<file path="config.mk">
export PLATFORM = ihp-sg13g2
export DESIGN_NAME = vehicle_counter
export DESIGN_NICKNAME = d
export VERILOG_FILES = /design/src/rtl/vehicle_counter_pkg.sv /design/src/rtl/vehicle_counter_edge_detect.sv /design/src/rtl/vehicle_counter.sv
export SDC_FILE = /design/constraint.sdc
export NUM_CORES = 1
export LEC_CHECK = 0
export ABC_AREA = 1
export ABC_CLOCK_PERIOD_IN_PS = 2500
export BUFFER_PORTS_ARGS = -buffer_cell sg13g2_buf_4
export CORE_UTILIZATION = 33
export DETAILED_ROUTE_END_ITERATION = 7
export HOLD_SLACK_MARGIN = 0.03
export PLACE_DENSITY = 0.55
export REMOVE_ABC_BUFFERS = 1
export SYNTH_ARGS = -nofsm -noshare
export SYNTH_HDL_FRONTEND = slang
export SYNTH_SLANG_ARGS = --single-unit
export TNS_END_PERCENT = 50
</file>
<file path="constraint.sdc">
create_clock -name clk -period 2.5 [get_ports clk]
set_input_delay 0.625 -clock clk [delete_from_list [all_inputs] [get_ports clk]]
set_output_delay 0.625 -clock clk [all_outputs]
set_load 0.01 [all_outputs]
</file>
<file path="src/rtl/vehicle_counter_pkg.sv">
// Shared widths, gate-event encoding and saturating helper for the vehicle_counter block.
// Optional statistics outputs are enabled by defining VEHICLE_COUNTER_STATS_EN.
package vehicle_counter_pkg;

    localparam int COUNT_W = 6;
    localparam int STAT_W  = 16;

    typedef enum logic [1:0] {
        EV_NONE  = 2'b00,
        EV_ENTRY = 2'b01,
        EV_EXIT  = 2'b10,
        EV_BOTH  = 2'b11
    } gate_event_t;

    function automatic gate_event_t classify_event(input logic entry_pulse, input logic exit_pulse);
        gate_event_t ev;
        unique case ({exit_pulse, entry_pulse})
            2'b01:   ev = EV_ENTRY;
            2'b10:   ev = EV_EXIT;
            2'b11:   ev = EV_BOTH;
            default: ev = EV_NONE;
        endcase
        return ev;
    endfunction

    function automatic logic [STAT_W-1:0] sat_inc(input logic [STAT_W-1:0] value);
        return (value == {STAT_W{1'b1}}) ? value : value + STAT_W'(1);
    endfunction

endpackage

</file>
<file path="src/rtl/vehicle_counter_edge_detect.sv">
// Rising-edge detector for a gate sensor level; the pulse is combinational so the
// event takes effect at the same clock edge that first samples the level high.
module vc_edge_detect (
    input  logic clk,
    input  logic reset,
    input  logic level,
    output logic pulse
);

    logic level_q;

    always_ff @(posedge clk or negedge reset) begin
        if (!reset) begin
            level_q <= 1'b0;
        end else begin
            level_q <= level;
        end
    end

    assign pulse = level & ~level_q;

endmodule

</file>
<file path="src/rtl/vehicle_counter.sv">
// Parking occupancy counter with runtime-adjustable capacity, clamped by MAX_CAPACITY.
// Define VEHICLE_COUNTER_STATS_EN to add saturating entry/exit/rejected totals.
module vehicle_counter
    import vehicle_counter_pkg::*;
#(
    parameter int MAX_CAPACITY = 63
) (
    input  logic               clk,
    input  logic               reset,
    input  logic               entry_passed,
    input  logic               exit_passed,
    input  logic [COUNT_W-1:0] max_capacity,
    output logic [COUNT_W-1:0] vehicle_count,
    output logic [COUNT_W-1:0] available_spaces,
    output logic               parking_full
`ifdef VEHICLE_COUNTER_STATS_EN
    ,
    output logic [STAT_W-1:0]  entry_total,
    output logic [STAT_W-1:0]  exit_total,
    output logic [STAT_W-1:0]  rejected_total
`endif
);

    localparam logic [COUNT_W-1:0] CAP_LIMIT = COUNT_W'(MAX_CAPACITY);

    logic               entry_pulse;
    logic               exit_pulse;
    logic [COUNT_W-1:0] cap;
    gate_event_t        ev;
    logic               entry_ok;
    logic               exit_ok;
    logic [COUNT_W-1:0] count_nxt;

    vc_edge_detect u_entry_edge (
        .clk   (clk),
        .reset (reset),
        .level (entry_passed),
        .pulse (entry_pulse)
    );

    vc_edge_detect u_exit_edge (
        .clk   (clk),
        .reset (reset),
        .level (exit_passed),
        .pulse (exit_pulse)
    );

    assign cap = (max_capacity < CAP_LIMIT) ? max_capacity : CAP_LIMIT;

    // Simultaneous entry and exit cancel out, so only single-gate events move the count.
    always_comb begin
        ev       = classify_event(entry_pulse, exit_pulse);
        entry_ok = 1'b0;
        exit_ok  = 1'b0;
        unique case (ev)
            EV_ENTRY: entry_ok = (vehicle_count < cap);
            EV_EXIT:  exit_ok  = (vehicle_count != '0);
            default:  ;
        endcase
    end

    always_comb begin
        count_nxt = vehicle_count;
        if (entry_ok) begin
            count_nxt = vehicle_count + COUNT_W'(1);
        end else if (exit_ok) begin
            count_nxt = vehicle_count - COUNT_W'(1);
        end
    end

    always_ff @(posedge clk or negedge reset) begin
        if (!reset) begin
            vehicle_count <= '0;
        end else begin
            vehicle_count <= count_nxt;
        end
    end

    // A capacity lowered below the current count reads as full with no free space.
    assign available_spaces = (vehicle_count < cap) ? (cap - vehicle_count) : '0;
    assign parking_full     = (vehicle_count >= cap);

`ifdef VEHICLE_COUNTER_STATS_EN
    logic entry_rej;

    assign entry_rej = (ev == EV_ENTRY) && !entry_ok;

    always_ff @(posedge clk or negedge reset) begin
        if (!reset) begin
            entry_total    <= '0;
            exit_total     <= '0;
            rejected_total <= '0;
        end else begin
            if (entry_ok) begin
                entry_total <= sat_inc(entry_total);
            end
            if (exit_ok) begin
                exit_total <= sat_inc(exit_total);
            end
            if (entry_rej) begin
                rejected_total <= sat_inc(rejected_total);
            end
        end
    end
`endif

endmodule

</file>
<file path="ihp-sg13g2_excerpts/config.mk">
# From ihp-sg13g2/config.mk (excerpt)
# A value set with ?= is a default, which the design's own settings replace.
export DONT_USE_CELLS += \
sg13g2_lgcp_1 \
sg13g2_sighold \
sg13g2_slgcp_1 \
sg13g2_dfrbp_2
export IO_PLACER_V ?= Metal2
export IO_PLACER_H ?= Metal3
export MIN_ROUTING_LAYER    ?= Metal2
export MAX_ROUTING_LAYER    ?= Metal5
</file>
<file path="ihp-sg13g2_excerpts/tech.lef">
# From ihp-sg13g2/lef/sg13g2_tech.lef (excerpt)
LAYER Metal2
  TYPE ROUTING ;
  DIRECTION VERTICAL ;
  PITCH 0.48 ;
  WIDTH 0.20 ;
END Metal2
LAYER Metal3
  TYPE ROUTING ;
  DIRECTION HORIZONTAL ;
  PITCH 0.42 ;
  WIDTH 0.20 ;
END Metal3
LAYER Metal4
  TYPE ROUTING ;
  DIRECTION VERTICAL ;
  PITCH 0.48 ;
  WIDTH 0.20 ;
END Metal4
LAYER Metal5
  TYPE ROUTING ;
  DIRECTION HORIZONTAL ;
  PITCH 0.42 ;
  WIDTH 0.20 ;
END Metal5
# From ihp-sg13g2/lef/sg13g2_stdcell.lef (excerpt)
SITE CoreSite
  CLASS CORE ;
  SIZE 0.48 BY 3.78 ;
END CoreSite
</file>
<file path="ihp-sg13g2_excerpts/setRC.tcl">
# From ihp-sg13g2/setRC.tcl (excerpt)
# Resistance in kohm and capacitance in pF, per um of wire. Final timing uses extracted values instead.
set_layer_rc -layer Metal2 -resistance 2.53519E-03 -capacitance 1.69121E-04
set_layer_rc -layer Metal3 -resistance 1.54329E-03 -capacitance 1.82832E-04
set_layer_rc -layer Metal4 -resistance 6.31424E-04 -capacitance 1.66454E-04
set_layer_rc -layer Metal5 -resistance 6.84051E-04 -capacitance 8.57431E-05
set_wire_rc -signal -resistance 2.07259E-03 -capacitance 1.73072E-04
set_wire_rc -clock -resistance 2.48603E-03 -capacitance 1.44812E-04
</file>
<file path="ihp-sg13g2_excerpts/cells.lib">
/* Excerpt of the cell library that the flow read, with its values unchanged. Cells: for some kinds
   of gate, the type with the most total area after synthesis of run 1. Some cells of the worst
   setup path after synthesis of run 1 are included. Delay tables are given for some arcs of that
   path. Further tables are examples, with their first few index points only. Everything else is
   left out. */
/* ihp-sg13g2/lib/sg13g2_stdcell_typ_1p20V_25C.lib */
library (sg13g2_stdcell_typ_1p20V_25C) {
  delay_model : table_lookup;
  capacitive_load_unit (1,pf);
  leakage_power_unit : "1pW";
  time_unit : "1ns";
  voltage_unit : "1V";
  nom_temperature : 25;
  nom_voltage : 1.2;
  operating_conditions (sg13g2_stdcell_typ_1p20V_25C) {
    process : 1;
    temperature : 25;
    voltage : 1.2;
  }
  power_lut_template (POWER_7x7ds1) {
    variable_1 : input_transition_time;
    variable_2 : total_output_net_capacitance;
  }
  lu_table_template (TIMING_DELAY_7x7ds1) {
    variable_1 : input_net_transition;
    variable_2 : total_output_net_capacitance;
  }
  power_lut_template (passive_POWER_7x1ds1) {
    variable_1 : input_transition_time;
  }
  cell (sg13g2_dfrbpq_1) {
    area : 48.9888;
    cell_leakage_power : 510.516;
    pin (Q) {
      direction : "output";
      function : "IQ";
    }
    pin (CLK) {
      direction : "input";
      capacitance : 0.00276968;
      internal_power () {
        rise_power (passive_POWER_7x1ds1) {
          index_1 ("0.0186, 0.0966, 0.174");
          values ( \
            "0.0110468, 0.0106605, 0.0106869" \
          );
        }
      }
    }
    pin (D) {
      direction : "input";
      capacitance : 0.00141962;
    }
    pin (RESET_B) {
      direction : "input";
      capacitance : 0.00508666;
    }
    ff (IQ,IQN) {
      clear : "RESET_B'";
      clocked_on : "CLK";
      next_state : "D";
    }
  }
  cell (sg13g2_inv_1) {
    area : 5.4432;
    cell_leakage_power : 63.0032;
    pin (Y) {
      direction : "output";
      function : "!(A)";
    }
    pin (A) {
      direction : "input";
      capacitance : 0.00286745;
    }
  }
  cell (sg13g2_nand2_1) {
    area : 7.2576;
    cell_leakage_power : 81.2456;
    pin (Y) {
      direction : "output";
      function : "!(A*B)";
      timing () {
        related_pin : "A";
        timing_sense : negative_unate;
        timing_type : combinational;
        cell_rise (TIMING_DELAY_7x7ds1) {
          index_1 ("0.0186, 0.0966, 0.174, 0.3294, 0.6408, 1.263, 2.5074");
          index_2 ("0.001, 0.0234, 0.039, 0.0648, 0.108, 0.18, 0.3");
          values ( \
            "0.022718, 0.0868603, 0.130096, 0.20142, 0.320847, 0.520133, 0.85146", \
            "0.0437056, 0.129513, 0.174291, 0.246105, 0.365471, 0.565524, 0.89649", \
            "0.0541793, 0.163308, 0.213434, 0.287968, 0.407899, 0.606988, 0.938816", \
            "0.0673349, 0.215685, 0.278617, 0.36541, 0.493274, 0.695091, 1.0268", \
            "0.0822709, 0.29173, 0.37664, 0.49014, 0.644312, 0.865312, 1.20561", \
            "0.0964593, 0.388683, 0.511224, 0.665425, 0.871485, 1.1448, 1.53076", \
            "0.10454, 0.507495, 0.681373, 0.905076, 1.19194, 1.56387, 2.05647" \
          );
        }
      }
      internal_power () {
        related_pin : "B";
        rise_power (POWER_7x7ds1) {
          index_1 ("0.0186, 0.0966, 0.174");
          index_2 ("0.001, 0.0234");
          values ( \
            "0.00191815, 0.00206323", \
            "0.00176814, 0.00192937", \
            "0.00188254, 0.00186873" \
          );
        }
      }
    }
    pin (A) {
      direction : "input";
      capacitance : 0.00288593;
    }
    pin (B) {
      direction : "input";
      capacitance : 0.00297812;
    }
  }
  cell (sg13g2_xnor2_1) {
    area : 14.5152;
    pin (Y) {
      direction : "output";
      function : "!(A^B)";
      timing () {
        related_pin : "B";
        timing_sense : non_unate;
        timing_type : combinational;
        cell_rise (TIMING_DELAY_7x7ds1) {
          index_1 ("0.0186, 0.0966, 0.174, 0.3294, 0.6408, 1.263, 2.5074");
          index_2 ("0.001, 0.0234, 0.039, 0.0648, 0.108, 0.18, 0.3");
          values ( \
            "0.04714, 0.18021, 0.270233, 0.418857, 0.667403, 1.08137, 1.77114", \
            "0.0754391, 0.216223, 0.306536, 0.455278, 0.70431, 1.11826, 1.80917", \
            "0.0931871, 0.250497, 0.341779, 0.490536, 0.739384, 1.15429, 1.84316", \
            "0.117208, 0.310498, 0.410206, 0.56315, 0.812356, 1.22616, 1.91621", \
            "0.149833, 0.402467, 0.524303, 0.697577, 0.959387, 1.37655, 2.06584", \
            "0.191337, 0.52849, 0.685582, 0.903255, 1.20989, 1.66133, 2.36013", \
            "0.243792, 0.692733, 0.905899, 1.19166, 1.58563, 2.13011, 2.91259" \
          );
        }
      }
    }
    pin (A) {
      direction : "input";
      capacitance : 0.00562179;
    }
    pin (B) {
      direction : "input";
      capacitance : 0.00508831;
    }
  }
}
</file>
# Yosys cells after proc, flatten, opt, wreduce, memory -nomap -nowiden
# Cells that the tools add are included.
totals:
  in_bits: 10
  ff_bits: 8
op_classes:
  muxes: 7
  n_lt_le_gt_ge: 3
  reduce_logical: 2
  n_eq_ne: 5
  bitwise: 4
  add_sub_neg: 3
op_table:
  columns: ["op", "n"]
  rows:
  - ["two-way mux 6 bit", 4]
  - ["adder 6 x 1 -> 6 bit, second input constant", 1]
  - ["equality test 2 bit, second input constant", 3]
  - ["greater-or-equal comparator 6 bit", 1]
  - ["less-than comparator 6 bit", 1]
  - ["less-than comparator 6 bit, second input constant", 1]
  - ["case mux 2 bit (3 select lines)", 1]
  - ["nonzero test 6 bit", 1]
  - ["subtractor 6 x 1 -> 6 bit, second input constant", 1]
  - ["subtractor 6 bit", 1]
  - ["equality test 2 x 1 -> 1 bit, second input constant", 2]
  - ["AND 1 bit", 2]
  - ["two-way mux 1 bit", 2]
  - ["NOT 1 bit", 2]
  - ["nonzero test 2 bit", 1]

# Logic depth before layout (Yosys ltp)
# Gate-level depths: netlist of run 1.
logic_depth:
  depth_word: 8
  depth_mapped: 19

# Modules after synthesis
# A second synthesis of run 1 with hierarchy kept.
unflattened:
  hier_cells: 123
  hier_area_um2: 1449.7
by_module_without_submodules:
  columns: ["mod", "seq_area_each_um2", "cells_each", "area_each_um2", "instances"]
  rows:
  - ["vehicle_counter", 293.9, 117, 1315.4, 1]
  - ["vc_edge_detect", 49.0, 3, 67.1, 2]

# Worst setup path before layout of run 1
# OpenSTA, ideal clock, no wires.
synth_timing:
  kind: "in2out"
  from: "input max_capacity[2]"
  to: "output available_spaces[1]"
  required_time_ns: 1.875
  stages: 10
  arrival_ns: 1.429
  setup_slack_ns: 0.446
  n_path_buf: 0
  cell_sequence: "xnor2_1 > nor2b_2 > nor2b_2 > nand2_2 > nand3_1 > nand2_1 > nand2_1 > nand2_2 > inv_1 > nor3_1"
synth_between:
  elab_chain_cells: 4
  elab_cells_between_ends: 5
  classes_between: "1 x add/sub; 2 x order compare; 2 x mux"
synth_lines:
  columns: ["element", "line_no", "text"]
  rows:
  - ["start: declaration", "vehicle_counter.sv:12", "input logic [COUNT_W-1:0] max_capacity,"]
  - ["less-than comparator 6 bit", "vehicle_counter.sv:48", "assign cap = (max_capacity < CAP_LIMIT) ? max_capacity : CAP_LIMIT;"]
  - ["two-way mux 6 bit *", "vehicle_counter.sv:48", null]
  - ["subtractor 6 bit / less-than comparator 6 bit (equally long branches)", "vehicle_counter.sv:80", "assign available_spaces = (vehicle_count < cap) ? (cap - vehicle_count) : '0;"]
  - ["two-way mux 6 bit *", "vehicle_counter.sv:80", null]
  - ["end: declaration", "vehicle_counter.sv:14", "output logic [COUNT_W-1:0] available_spaces,"]
# Mark *: on every way between the ends. The rest lies on a longest branch, timed or not.

# Worst setup path after layout of run 1
layout_timing:
  from: "input max_capacity[2]"
  to: "output available_spaces[2]"
# The elaborated chain is that of the path after synthesis.

# The excerpt's cells in the synthesized netlist of run 1
synth_cell_usage:
  columns: ["cell_type", "n", "area_um2"]
  rows:
  - ["dfrbpq_1", 8, 391.9]
  - ["nand2_1", 19, 137.9]
  - ["inv_1", 20, 108.9]
  - ["xnor2_1", 7, 101.6]
  - ["other types (15)", 54, 529.8]
  - ["all cells", 108, 1270.1]

# Cell delays on the worst setup path before layout of run 1
# OpenSTA, ideal clock, no wires.
synth_path_start:
  kind: "in2out"
  port_arrival_ns: 0.6250
synth_arcs:
  columns: ["cell_type", "pins", "edge_in_out", "in_slew_ns", "load_pF", "arc_delay_ns", "t_out_ns"]
  rows:
  - ["xnor2_1", "B to Y", "fall to rise", 0.0000, 0.0081, 0.0822, 0.7072]
  - ["nor2b_2", "B_N to Y", "rise to rise", 0.1055, 0.0088, 0.1426, 0.8498]
  - ["nor2b_2", "A to Y", "rise to fall", 0.0599, 0.0106, 0.0450, 0.8947]
  - ["nand2_2", "A to Y", "fall to rise", 0.0345, 0.0059, 0.0318, 0.9266]
  - ["nand3_1", "A to Y", "rise to fall", 0.0283, 0.0087, 0.0945, 1.0210]
  - ["nand2_1", "A to Y", "fall to rise", 0.1035, 0.0029, 0.0522, 1.0732]
  - ["nand2_1", "A to Y", "rise to fall", 0.0398, 0.0055, 0.0562, 1.1295]
  - ["nand2_2", "A to Y", "fall to rise", 0.0470, 0.0145, 0.0493, 1.1788]
  - ["inv_1", "A to Y", "rise to fall", 0.0502, 0.0242, 0.0924, 1.2711]
  - ["nor3_1", "C to Y", "fall to rise", 0.0828, 0.0100, 0.1577, 1.4289]
synth_path_end:
  arrival_ns: 1.4289
  required_time_ns: 1.8750
  setup_slack_ns: 0.4461

==> results of run 1 <==
synth_stat cells:
library cell,number,share of area [%]
nand2b_1,4,2.9
nand4_1,4,3.4
inv_1,20,8.6
nor2_2,2,1.7
nor2_1,10,5.7
o21ai_1,3,2.1
a21oi_1,8,5.7
nand3b_1,1,1.0
nand3_1,4,2.9
nand2b_2,1,1.1
nor3_1,3,2.1
nor2b_2,4,4.0
nor2b_1,4,2.9
nand2_2,3,2.6
dfrbpq_1,8,31
a21oi_2,2,2.3
nand2_1,19,11
nor3_2,1,1.3
xnor2_1,7,8.0
flip-flops by register name, summed over array words and instances (netlist names):
register	cells
u_exit_edge.level_q	1
u_entry_edge.level_q	1
vehicle_count	6
per-layer routing:
metal / share of wire, % / vias to the layer above / global-route usage, %
Metal5: 0 / - / 0
Metal4: 0.19 / 0 / 0
Metal2: 60 / 308 / 11.61
Metal3: 40 / 2 / 6.042
Metal1: - / 394 / -
critical path, stage by stage:
cell and delay [ns]:
buf_4 0.07, xnor2_1 0.11, nor2b_2 0.16, nor2b_2 0.06, nand2_2 0.04, nand3_1 0.11, nand2_1 0.06, nand2_1 0.06
nand2_2 0.05, inv_1 0.10, nor3_1 0.12, buf_4 0.13
worst paths after layout:
check | depth (start not counted) | slack (ns) | endpoint | startpoint
min | 1 | 0.35 | vehicle_count[4] | vehicle_count[4]
max reg2reg | 17 | 0.79 | vehicle_count[5] | vehicle_count[2]
min reg2reg | 1 | 0.35 | vehicle_count[4] | vehicle_count[4]
max in group asynchronous | 1 | 1.79 | vehicle_count[0] | reset
max | 12 | 0.19 | available_spaces[2] | max_capacity[2]
min in group asynchronous | 1 | 0.69 | u_entry_edge.level_q | reset
through the flow:
step | cells | utilization, % | setup slack, ns | total power [mW] | hold slack, ns
after floorplan | 108 | - | 0.4461 | 0.5800 | 0.3195
after global placement | 130 | 42.77 | 0.2147 | 0.7968 | 0.3527
after detailed placement | 130 | 42.77 | 0.1875 | 0.7992 | 0.3445
after CTS | 133 | 43.51 | 0.1866 | 0.8483 | 0.3574
after global routing | 133 | 43.51 | 0.04077 | 0.9153 | 0.3824
final | 133 | 43.51 | 0.1891 | 0.8363 | 0.3511
report_power, final:
part,internal [mW],switching (mW)
logic,0.251,0.248
registers,0.240,0.0501
clock network,0.0236,0.0241
final cells by class:
class / count / area share (%)
sequential: 8 / 24.24
timing repair buffer: 22 / 19.75
clock buffer: 3 / 1.684
multi-input combinational: 80 / 47.59
inverter: 20 / 6.734
cell usage in the layout (no fill, tap or decap):
cell type | Yosys | final
nand3_1 | 4 | 4
a21oi_1 | 8 | 8
nand4_1 | 4 | 4
nand2b_1 | 4 | 4
buf_4 | 0 | 22
dfrbpq_1 | 8 | 8
nor3_2 | 1 | 1
nand3b_1 | 1 | 1
nor2_1 | 10 | 10
nand2_2 | 3 | 3
nand2_1 | 19 | 19
a21oi_2 | 2 | 2
nor3_1 | 3 | 3
nor2_2 | 2 | 2
inv_1 | 20 | 20
xnor2_1 | 7 | 7
nand2b_2 | 1 | 1
o21ai_1 | 3 | 3
nor2b_1 | 4 | 4
buf_2 | 0 | 3
nor2b_2 | 4 | 4
cell families after synthesis:
kind of cell | Yosys count
flip-flops | 8
AO/OA/AOI/OAI | 13
XOR/XNOR | 7
buffers and inverters | 20
AND/OR/NAND/NOR | 60
==> flow_metrics.tcl, run 1 <==
set metrics [dict create \
    wl_metal2_mm 1.541 \
    setup_tns_ns 0 \
    hold_buffers 0 \
    place_congestion 0.4469 \
    fill_cells 247 \
    syn_area_um2 1270 \
    leakage_nw 138.2 \
    synth_mux_area_share_pct 0 \
    grt_use_total_pct 4.221 \
    drive_above_1_share_pct 28.57 \
    dr.pass1.iters 4 \
    crit_path_end_kind "output pin" \
    fmax_ghz 0.4327 \
    synth_xor_area_share_pct 8.000 \
    clk_pin_slew_ns 0.04 \
    wl_per_cell_um 19.44 \
    grt_overflow 0 \
    drtIter0Drc 47 \
    final_nets 145 \
    synth.distinct_cells 19 \
    portBuffers 22 \
    drc 0 \
    viasPerCell 5.293 \
    ant_nets 0 \
    maxSlewViolCount 0 \
    grt_max_degree 9 \
    cts.htree.levels 1 \
    rows 16 \
    multiInputGateArea_um2 769.3 \
    grt_pass1_vias 751 \
    postCtsSetupBuffers 0 \
    placed_area_um2 1589 \
    nWellTaps 0 \
    cts_tree "done" \
    crit_required_ns 1.88 \
    die_area_um2 9417 \
    dr_wl_metal4_um 5 \
    status "completed" \
    post-route-period-util_pct 92.44 \
    core_area_um2 3716 \
    start_util_pct 34.18 \
    hold_path.class "register to register" \
    drv_fanout 0 \
    yosys_register_bits 8 \
    path_class "input port to output pin" \
    start_kind "input port" \
    regArea_um2 391.9 \
    setup_viol 0 \
    cts_sinks 8 \
    vdd_drop_max_mv 2.093 \
    vias 704 \
    clock_latency_ns 0.15 \
    ys_seq_area_share_pct 30.86 \
    rsz0062_at_grt "no" \
    cts_buffers 3 \
    yosysWarnings 1 \
    die_x_um 97.04 \
    fin_area_um2 1617 \
    hpwl_mm 2.206 \
    totalWireLength_mm 2.585 \
    syn_inst 108 \
    synth_compound_area_share_pct 10.14 \
    grt_first_pass_wirelength_mm 4.392 \
    crit_path_max_fanout 6 \
    maxCapViolations 0 \
    tightest_slew_ns 0.1973 \
    cts_root_buffer "buf_2" \
    synth_comb_area_leader "simple AND/OR/NAND/NOR gates" \
    die_h_um 97.04 \
    synthSimpleGateAreaFrac_pct 42.43 \
    post-route-min-period_ns 2.311 \
    diodes 0 \
    wl_metal3_mm 1.038 \
    finalHoldViolCount 0 \
    area.growth.synth_to_final_pct 27.29 \
    p_per_area_nw_per_um2 517.3 \
    clock_path_buffers 2 \
    ios 23 \
    slew_headroom_pct 92.13 \
    cp.arrival_ns 1.69 \
    syn-mean-instance-area_um2 11.76 \
    post_cts_resized 0 \
    fin_skew_ns 0.0006717 \
    antenna_found_initial 0 \
]
Note: power is estimated with default switching activity, not from simulation.
==> inputs of run 2 (changes only) <==
--- a/config.mk
+++ b/config.mk
@@ -6,12 +6,12 @@
 export NUM_CORES = 1
 export LEC_CHECK = 0
 export ABC_AREA = 1
-export ABC_CLOCK_PERIOD_IN_PS = 2500
+export ABC_CLOCK_PERIOD_IN_PS = 2000
 export BUFFER_PORTS_ARGS = -buffer_cell sg13g2_buf_4
 export CORE_UTILIZATION = 33
 export DETAILED_ROUTE_END_ITERATION = 7
 export HOLD_SLACK_MARGIN = 0.03
-export PLACE_DENSITY = 0.55
+export PLACE_DENSITY = 0.57
 export REMOVE_ABC_BUFFERS = 1
 export SYNTH_ARGS = -nofsm -noshare
 export SYNTH_HDL_FRONTEND = slang
==> constraint.sdc (replaced) <==
create_clock -name clk -period 2 [get_ports clk]
set_input_delay 0.5 -clock clk [delete_from_list [all_inputs] [get_ports clk]]
set_output_delay 0.5 -clock clk [all_outputs]
set_load 0.01 [all_outputs]
==> flow_metrics.tcl, run 2 (synthesis results as in run 1) <==
set metrics [dict create \
    post-route-min-period_ns 1.902 \
    status "completed" \
    wl_per_cell_um 18.42 \
    viasPerCell 4.950 \
    cp_slowest_cell "buf_4" \
    grt_use_total_pct 4.073 \
    regToRegStartpoint "vehicle_count[0]" \
    cts_tree "done" \
    maxCapViolations 0 \
    ios 23 \
    post-route-period-util_pct 95.12 \
    placed_area_um2 1626 \
    totalWireLength_mm 2.579 \
    holdPathStages 2 \
    dr.pass1.iters 3 \
    place_congestion 0.4700 \
    rows 16 \
    p_per_area_nw_per_um2 644.5 \
    cts.htree.levels 1 \
    start_kind "input port" \
    cts_sinks 8 \
    maxSlewViolCount 0 \
    die_x_um 97.04 \
    cpMostUsedCell "nand2_1" \
    drive_above_1_share_pct 31.43 \
    fill_cells 242 \
    vdd_drop_max_mv 8.640 \
    hold_path.class "register to register" \
    slew_headroom_pct 93.73 \
    hold_buffers 0 \
    worstRegToRegCells 17 \
    portBuffers 22 \
    ant_nets 0 \
    regMostFlops "vehicle_count" \
    grt_first_pass_wirelength_mm 4.284 \
    core_area_um2 3716 \
    setup_tns_ns 0 \
    cpPeakStageDelay_ns 0.11 \
    place_inst 135 \
    hp-start "vehicle_count[5]" \
    clock_latency_ns 0.15 \
    crit_path_end_kind "output pin" \
    antenna_found_initial 0 \
    hold_end "vehicle_count[5]" \
    die_h_um 97.04 \
    crit_chain "buf_4, inv_1, nand2_1, a21oi_2, nor2b_2, nor2b_2, nand2_2, nand3_1, nand2_1, nand2_1, nand2_2, inv_2, nor3_2, buf_4" \
    start_util_pct 34.18 \
    final_common_cell "buf_4" \
    r2r_slack_ns 0.28 \
    layout_common_cells "22 x buf_4, 19 x inv_1, 19 x nand2_1" \
    vias 693 \
    fmax_ghz 0.5256 \
    cp.arrival_ns 1.40 \
    crit_required_ns 1.50 \
    cts_buffers 3 \
    setup_viol 0 \
    path_class "input port to output pin" \
    whs_ns 0.3407 \
    tightest_slew_ns 0.1573 \
    leakage_nw 134.0 \
    die_area_um2 9417 \
    crit_path_max_fanout 6 \
    r2r-end "vehicle_count[4]" \
    diodes 0 \
    drv_fanout 0 \
    place_ws_ns 0.003589 \
    grt_overflow 0 \
    cts_root_buffer "buf_2" \
    final_cells 140 \
    drtIter0Drc 22 \
    total_power_mw 1.095 \
    fin_area_um2 1698 \
    nWellTaps 0 \
    fin_skew_ns 0.002182 \
    final_util_pct 45.70 \
    clk_pin_slew_ns 0.04 \
    grt_pass1_vias 740 \
    largest_reg_flops 6 \
    drc 0 \
    area.growth.synth_to_final_pct 33.71 \
    finalHoldViolCount 0 \
    clock_path_buffers 2 \
    worst_slack_ns 0.09755 \
    reg.largest.list "vehicle_count (6), u_entry_edge.level_q (1), u_exit_edge.level_q (1)" \
    final_nets 152 \
    rsz0062_at_grt "yes" \
    grt_max_degree 9 \
    hpwl_mm 2.181 \
]
run 2: cell count changes in the layout (fill, tap and decap cells not counted), sizes merged:
cell and delta:
buf +7
run 2: layout make-up:
type	count	area [µm²]	share of cell area [%]
clock buffer	3	27.22	1.603
multi-input combinational	80	798.3	47.01
sequential	8	391.9	23.08
timing repair buffer	29	370.1	21.79
inverter	20	110.7	6.517
run 2: how the worst max path moves through the flow:
stage | start | cells past startpoint | slack (ns) | endpoint
floorplan | max_capacity[2] | 10 | 0.20 | available_spaces[1]
global placement | max_capacity[2] | 12 | 0.04 | available_spaces[2]
detailed placement | max_capacity[1] | 14 | 0.004 | available_spaces[4]
CTS | max_capacity[1] | 14 | 0.001 | available_spaces[4]
global route | max_capacity[0] | 14 | -0.004 | available_spaces[4]
finish | max_capacity[0] | 14 | 0.1 | available_spaces[4]
run 2: power breakdown:
| group | total [mW] | internal [mW] | switching, mW |
|---|---|---|---|
| clock | 0.0596 | 0.0295 | 0.0299 |
| sequential | 0.362 | 0.300 | 0.0617 |
| combinational | 0.673 | 0.342 | 0.331 |
| total | 1.09 | 0.671 | 0.423 |
run 2: metal layers:
layer,up-vias,global-route usage (%),wire (µm)
Metal4,0,0,0
Metal1,416,-,-
Metal2,277,10.43,1522
Metal3,0,6.395,1056
Metal5,-,0,0
run 2: repair_timing:
| item | CTS | global route |
|---|---|---|
| resized for setup | 0 | 6 |
| setup buffers | 0 | 2 |
| endpoints found under the setup margin | 0 | 8 |
run 2: worst max-delay path, delay by kind of cell:
kind                   cells  cell delay, ns
buffers and inverters      4            0.28
AND/OR/NAND/NOR            9            0.52
AO/OA/AOI/OAI              1            0.09
==> inputs of run 3 (changes only) <==
--- a/config.mk
+++ b/config.mk
@@ -11,6 +11,7 @@
 export CORE_UTILIZATION = 33
 export DETAILED_ROUTE_END_ITERATION = 7
 export HOLD_SLACK_MARGIN = 0.03
+export MAX_ROUTING_LAYER = Metal4
 export PLACE_DENSITY = 0.57
 export REMOVE_ABC_BUFFERS = 1
 export SYNTH_ARGS = -nofsm -noshare
==> flow_metrics.tcl, run 3 (synthesis results as in run 1) <==
set metrics [dict create \
    p_per_area_nw_per_um2 645.6 \
    hpwl_mm 2.181 \
    p_seq_share_pct 33.0 \
    layout_common_cells "22 x buf_4, 19 x inv_1, 19 x nand2_1" \
    cts_sinks 8 \
    maxCapViolations 0 \
    regMostFlops "vehicle_count" \
    reg.largest.list "vehicle_count (6), u_entry_edge.level_q (1), u_exit_edge.level_q (1)" \
    clk_pin_slew_ns 0.04 \
    largest_reg_flops 6 \
    intPower_mw 0.6714 \
    post-route-min-period_ns 1.902 \
    hold_path.class "register to register" \
    die_area_um2 9417 \
    grt_use_total_pct 5.678 \
    portBuffers 22 \
    drv_fanout 0 \
    crit_path_end_kind "output pin" \
    diodes 0 \
    grt_overflow 0 \
    switchingPower_mw 0.4249 \
    clock_latency_ns 0.14 \
    finalHoldViolCount 0 \
    place_ws_ns 0.003589 \
    crit_required_ns 1.50 \
    cts_tree "done" \
    crit_chain "buf_4, inv_1, nand2_1, a21oi_2, nor2b_2, nor2b_2, nand2_2, nand3_1, nand2_1, nand2_1, nand2_2, inv_2, nor3_2, buf_4" \
    combinationalPowerShare_pct 61.6 \
    cpPeakStageDelay_ns 0.11 \
    final_util_pct 45.70 \
    viasPerCell 5.014 \
    cts_buffers 3 \
    antenna_found_initial 0 \
    tightest_slew_ns 0.1603 \
    final_nets 152 \
    rows 16 \
    dr.pass1.iters 3 \
    grt_max_degree 9 \
    cpMostUsedCell "nand2_1" \
    core_area_um2 3716 \
    drc 0 \
    ant_nets 0 \
    rsz0062_at_grt "yes" \
    clock_path_buffers 2 \
    slew_headroom_pct 93.61 \
    hold_buffers 0 \
    path_class "input port to output pin" \
    cts.htree.levels 1 \
    wl_per_cell_um 18.38 \
    maxSlewViolCount 0 \
    leakage_nw 134.0 \
    setup_viol 0 \
    switching_share_pct 38.76 \
    worst_slack_ns 0.09761 \
    status "completed" \
    start_util_pct 34.18 \
    vdd_drop_max_mv 8.646 \
    fin_skew_ns 0.002916 \
    place_congestion 0.5791 \
    cp.arrival_ns 1.40 \
    crit_path_max_fanout 6 \
    ios 23 \
    die_h_um 97.04 \
    nWellTaps 0 \
    final_common_cell "buf_4" \
    post-route-period-util_pct 95.12 \
    cts_root_buffer "buf_2" \
    cp_slowest_cell "buf_4" \
    grt_first_pass_wirelength_mm 4.284 \
    drive_above_1_share_pct 31.43 \
    totalWireLength_mm 2.573 \
    grt_pass1_vias 747 \
    start_kind "input port" \
    vias 702 \
    drtIter0Drc 29 \
    die_x_um 97.04 \
    area.growth.synth_to_final_pct 33.71 \
    fmax_ghz 0.5257 \
    clock_power_share_pct 5.4 \
]
-- run 3: cell counts in the layout (fill, tap and decap cells not counted) --
Identical to the previous run, type by type.
-- run 3: power by group through the flow --
stage,registers (mW),clock network (mW),logic (mW)
after global placement,0.366,0,0.639
after global routing,0.372,0.0678,0.747
after floorplan,0.358,0,0.367
final,0.362,0.0589,0.675
after CTS,0.364,0.0620,0.653
after detailed placement,0.367,0,0.651
-- run 3: what timing repair did --
item / in CTS / in global routing
endpoints found under the hold margin: 0 / 0
setup buffers: 0 / 2
setup endpoints to repair: 0 / 7
resized for setup: 0 / 6
-- run 3: cell type report --
type	count	area, µm²
Clock buffer	3	27.22
Fill cell	242	2018
Inverter	20	110.7
Multi-Input combinational cell	80	798.3
Sequential cell	8	391.9
Timing Repair Buffer	29	370.1
-- run 3: worst paths after layout --
check,depth (start not counted),slack (ns),start,to
min reg2reg,2,0.34,vehicle_count[5],vehicle_count[5]
min in group asynchronous,1,0.57,reset,vehicle_count[1]
min,2,0.34,vehicle_count[5],vehicle_count[5]
max,14,0.1,max_capacity[0],available_spaces[4]
max in group asynchronous,1,1.41,reset,vehicle_count[2]
max reg2reg,17,0.27,vehicle_count[0],vehicle_count[4]
-- run 3: per-layer routing --
layer | global-route usage, % | share of wire, % | wire (µm)
Metal3 | 6.395 | 42 | 1077
Metal5 | - | 0 | 0
Metal2 | 10.38 | 58 | 1495
Metal4 | 0 | 0 | 0
-- run 3: critical path, delay by kind of cell --
family,cells,cell delay (ns)
simple gates,9,0.52
compound gates,1,0.09
buf+inv,4,0.28
-- run 3: through the flow --
stage	TNS (ns)	hold WS (ns)	total power [mW]	instance area, µm²	cells
6_report	0	0.3408	1.096	1698	140
5_1_grt	-0.005083	0.3706	1.186	1698	140
4_1_cts	0	0.3565	1.079	1653	138
3_5_place_dp	0	0.3415	1.017	1626	135
3_3_place_gp	0	0.3508	1.005	1626	135
2_1_floorplan	0	0.3195	0.7250	1270	108
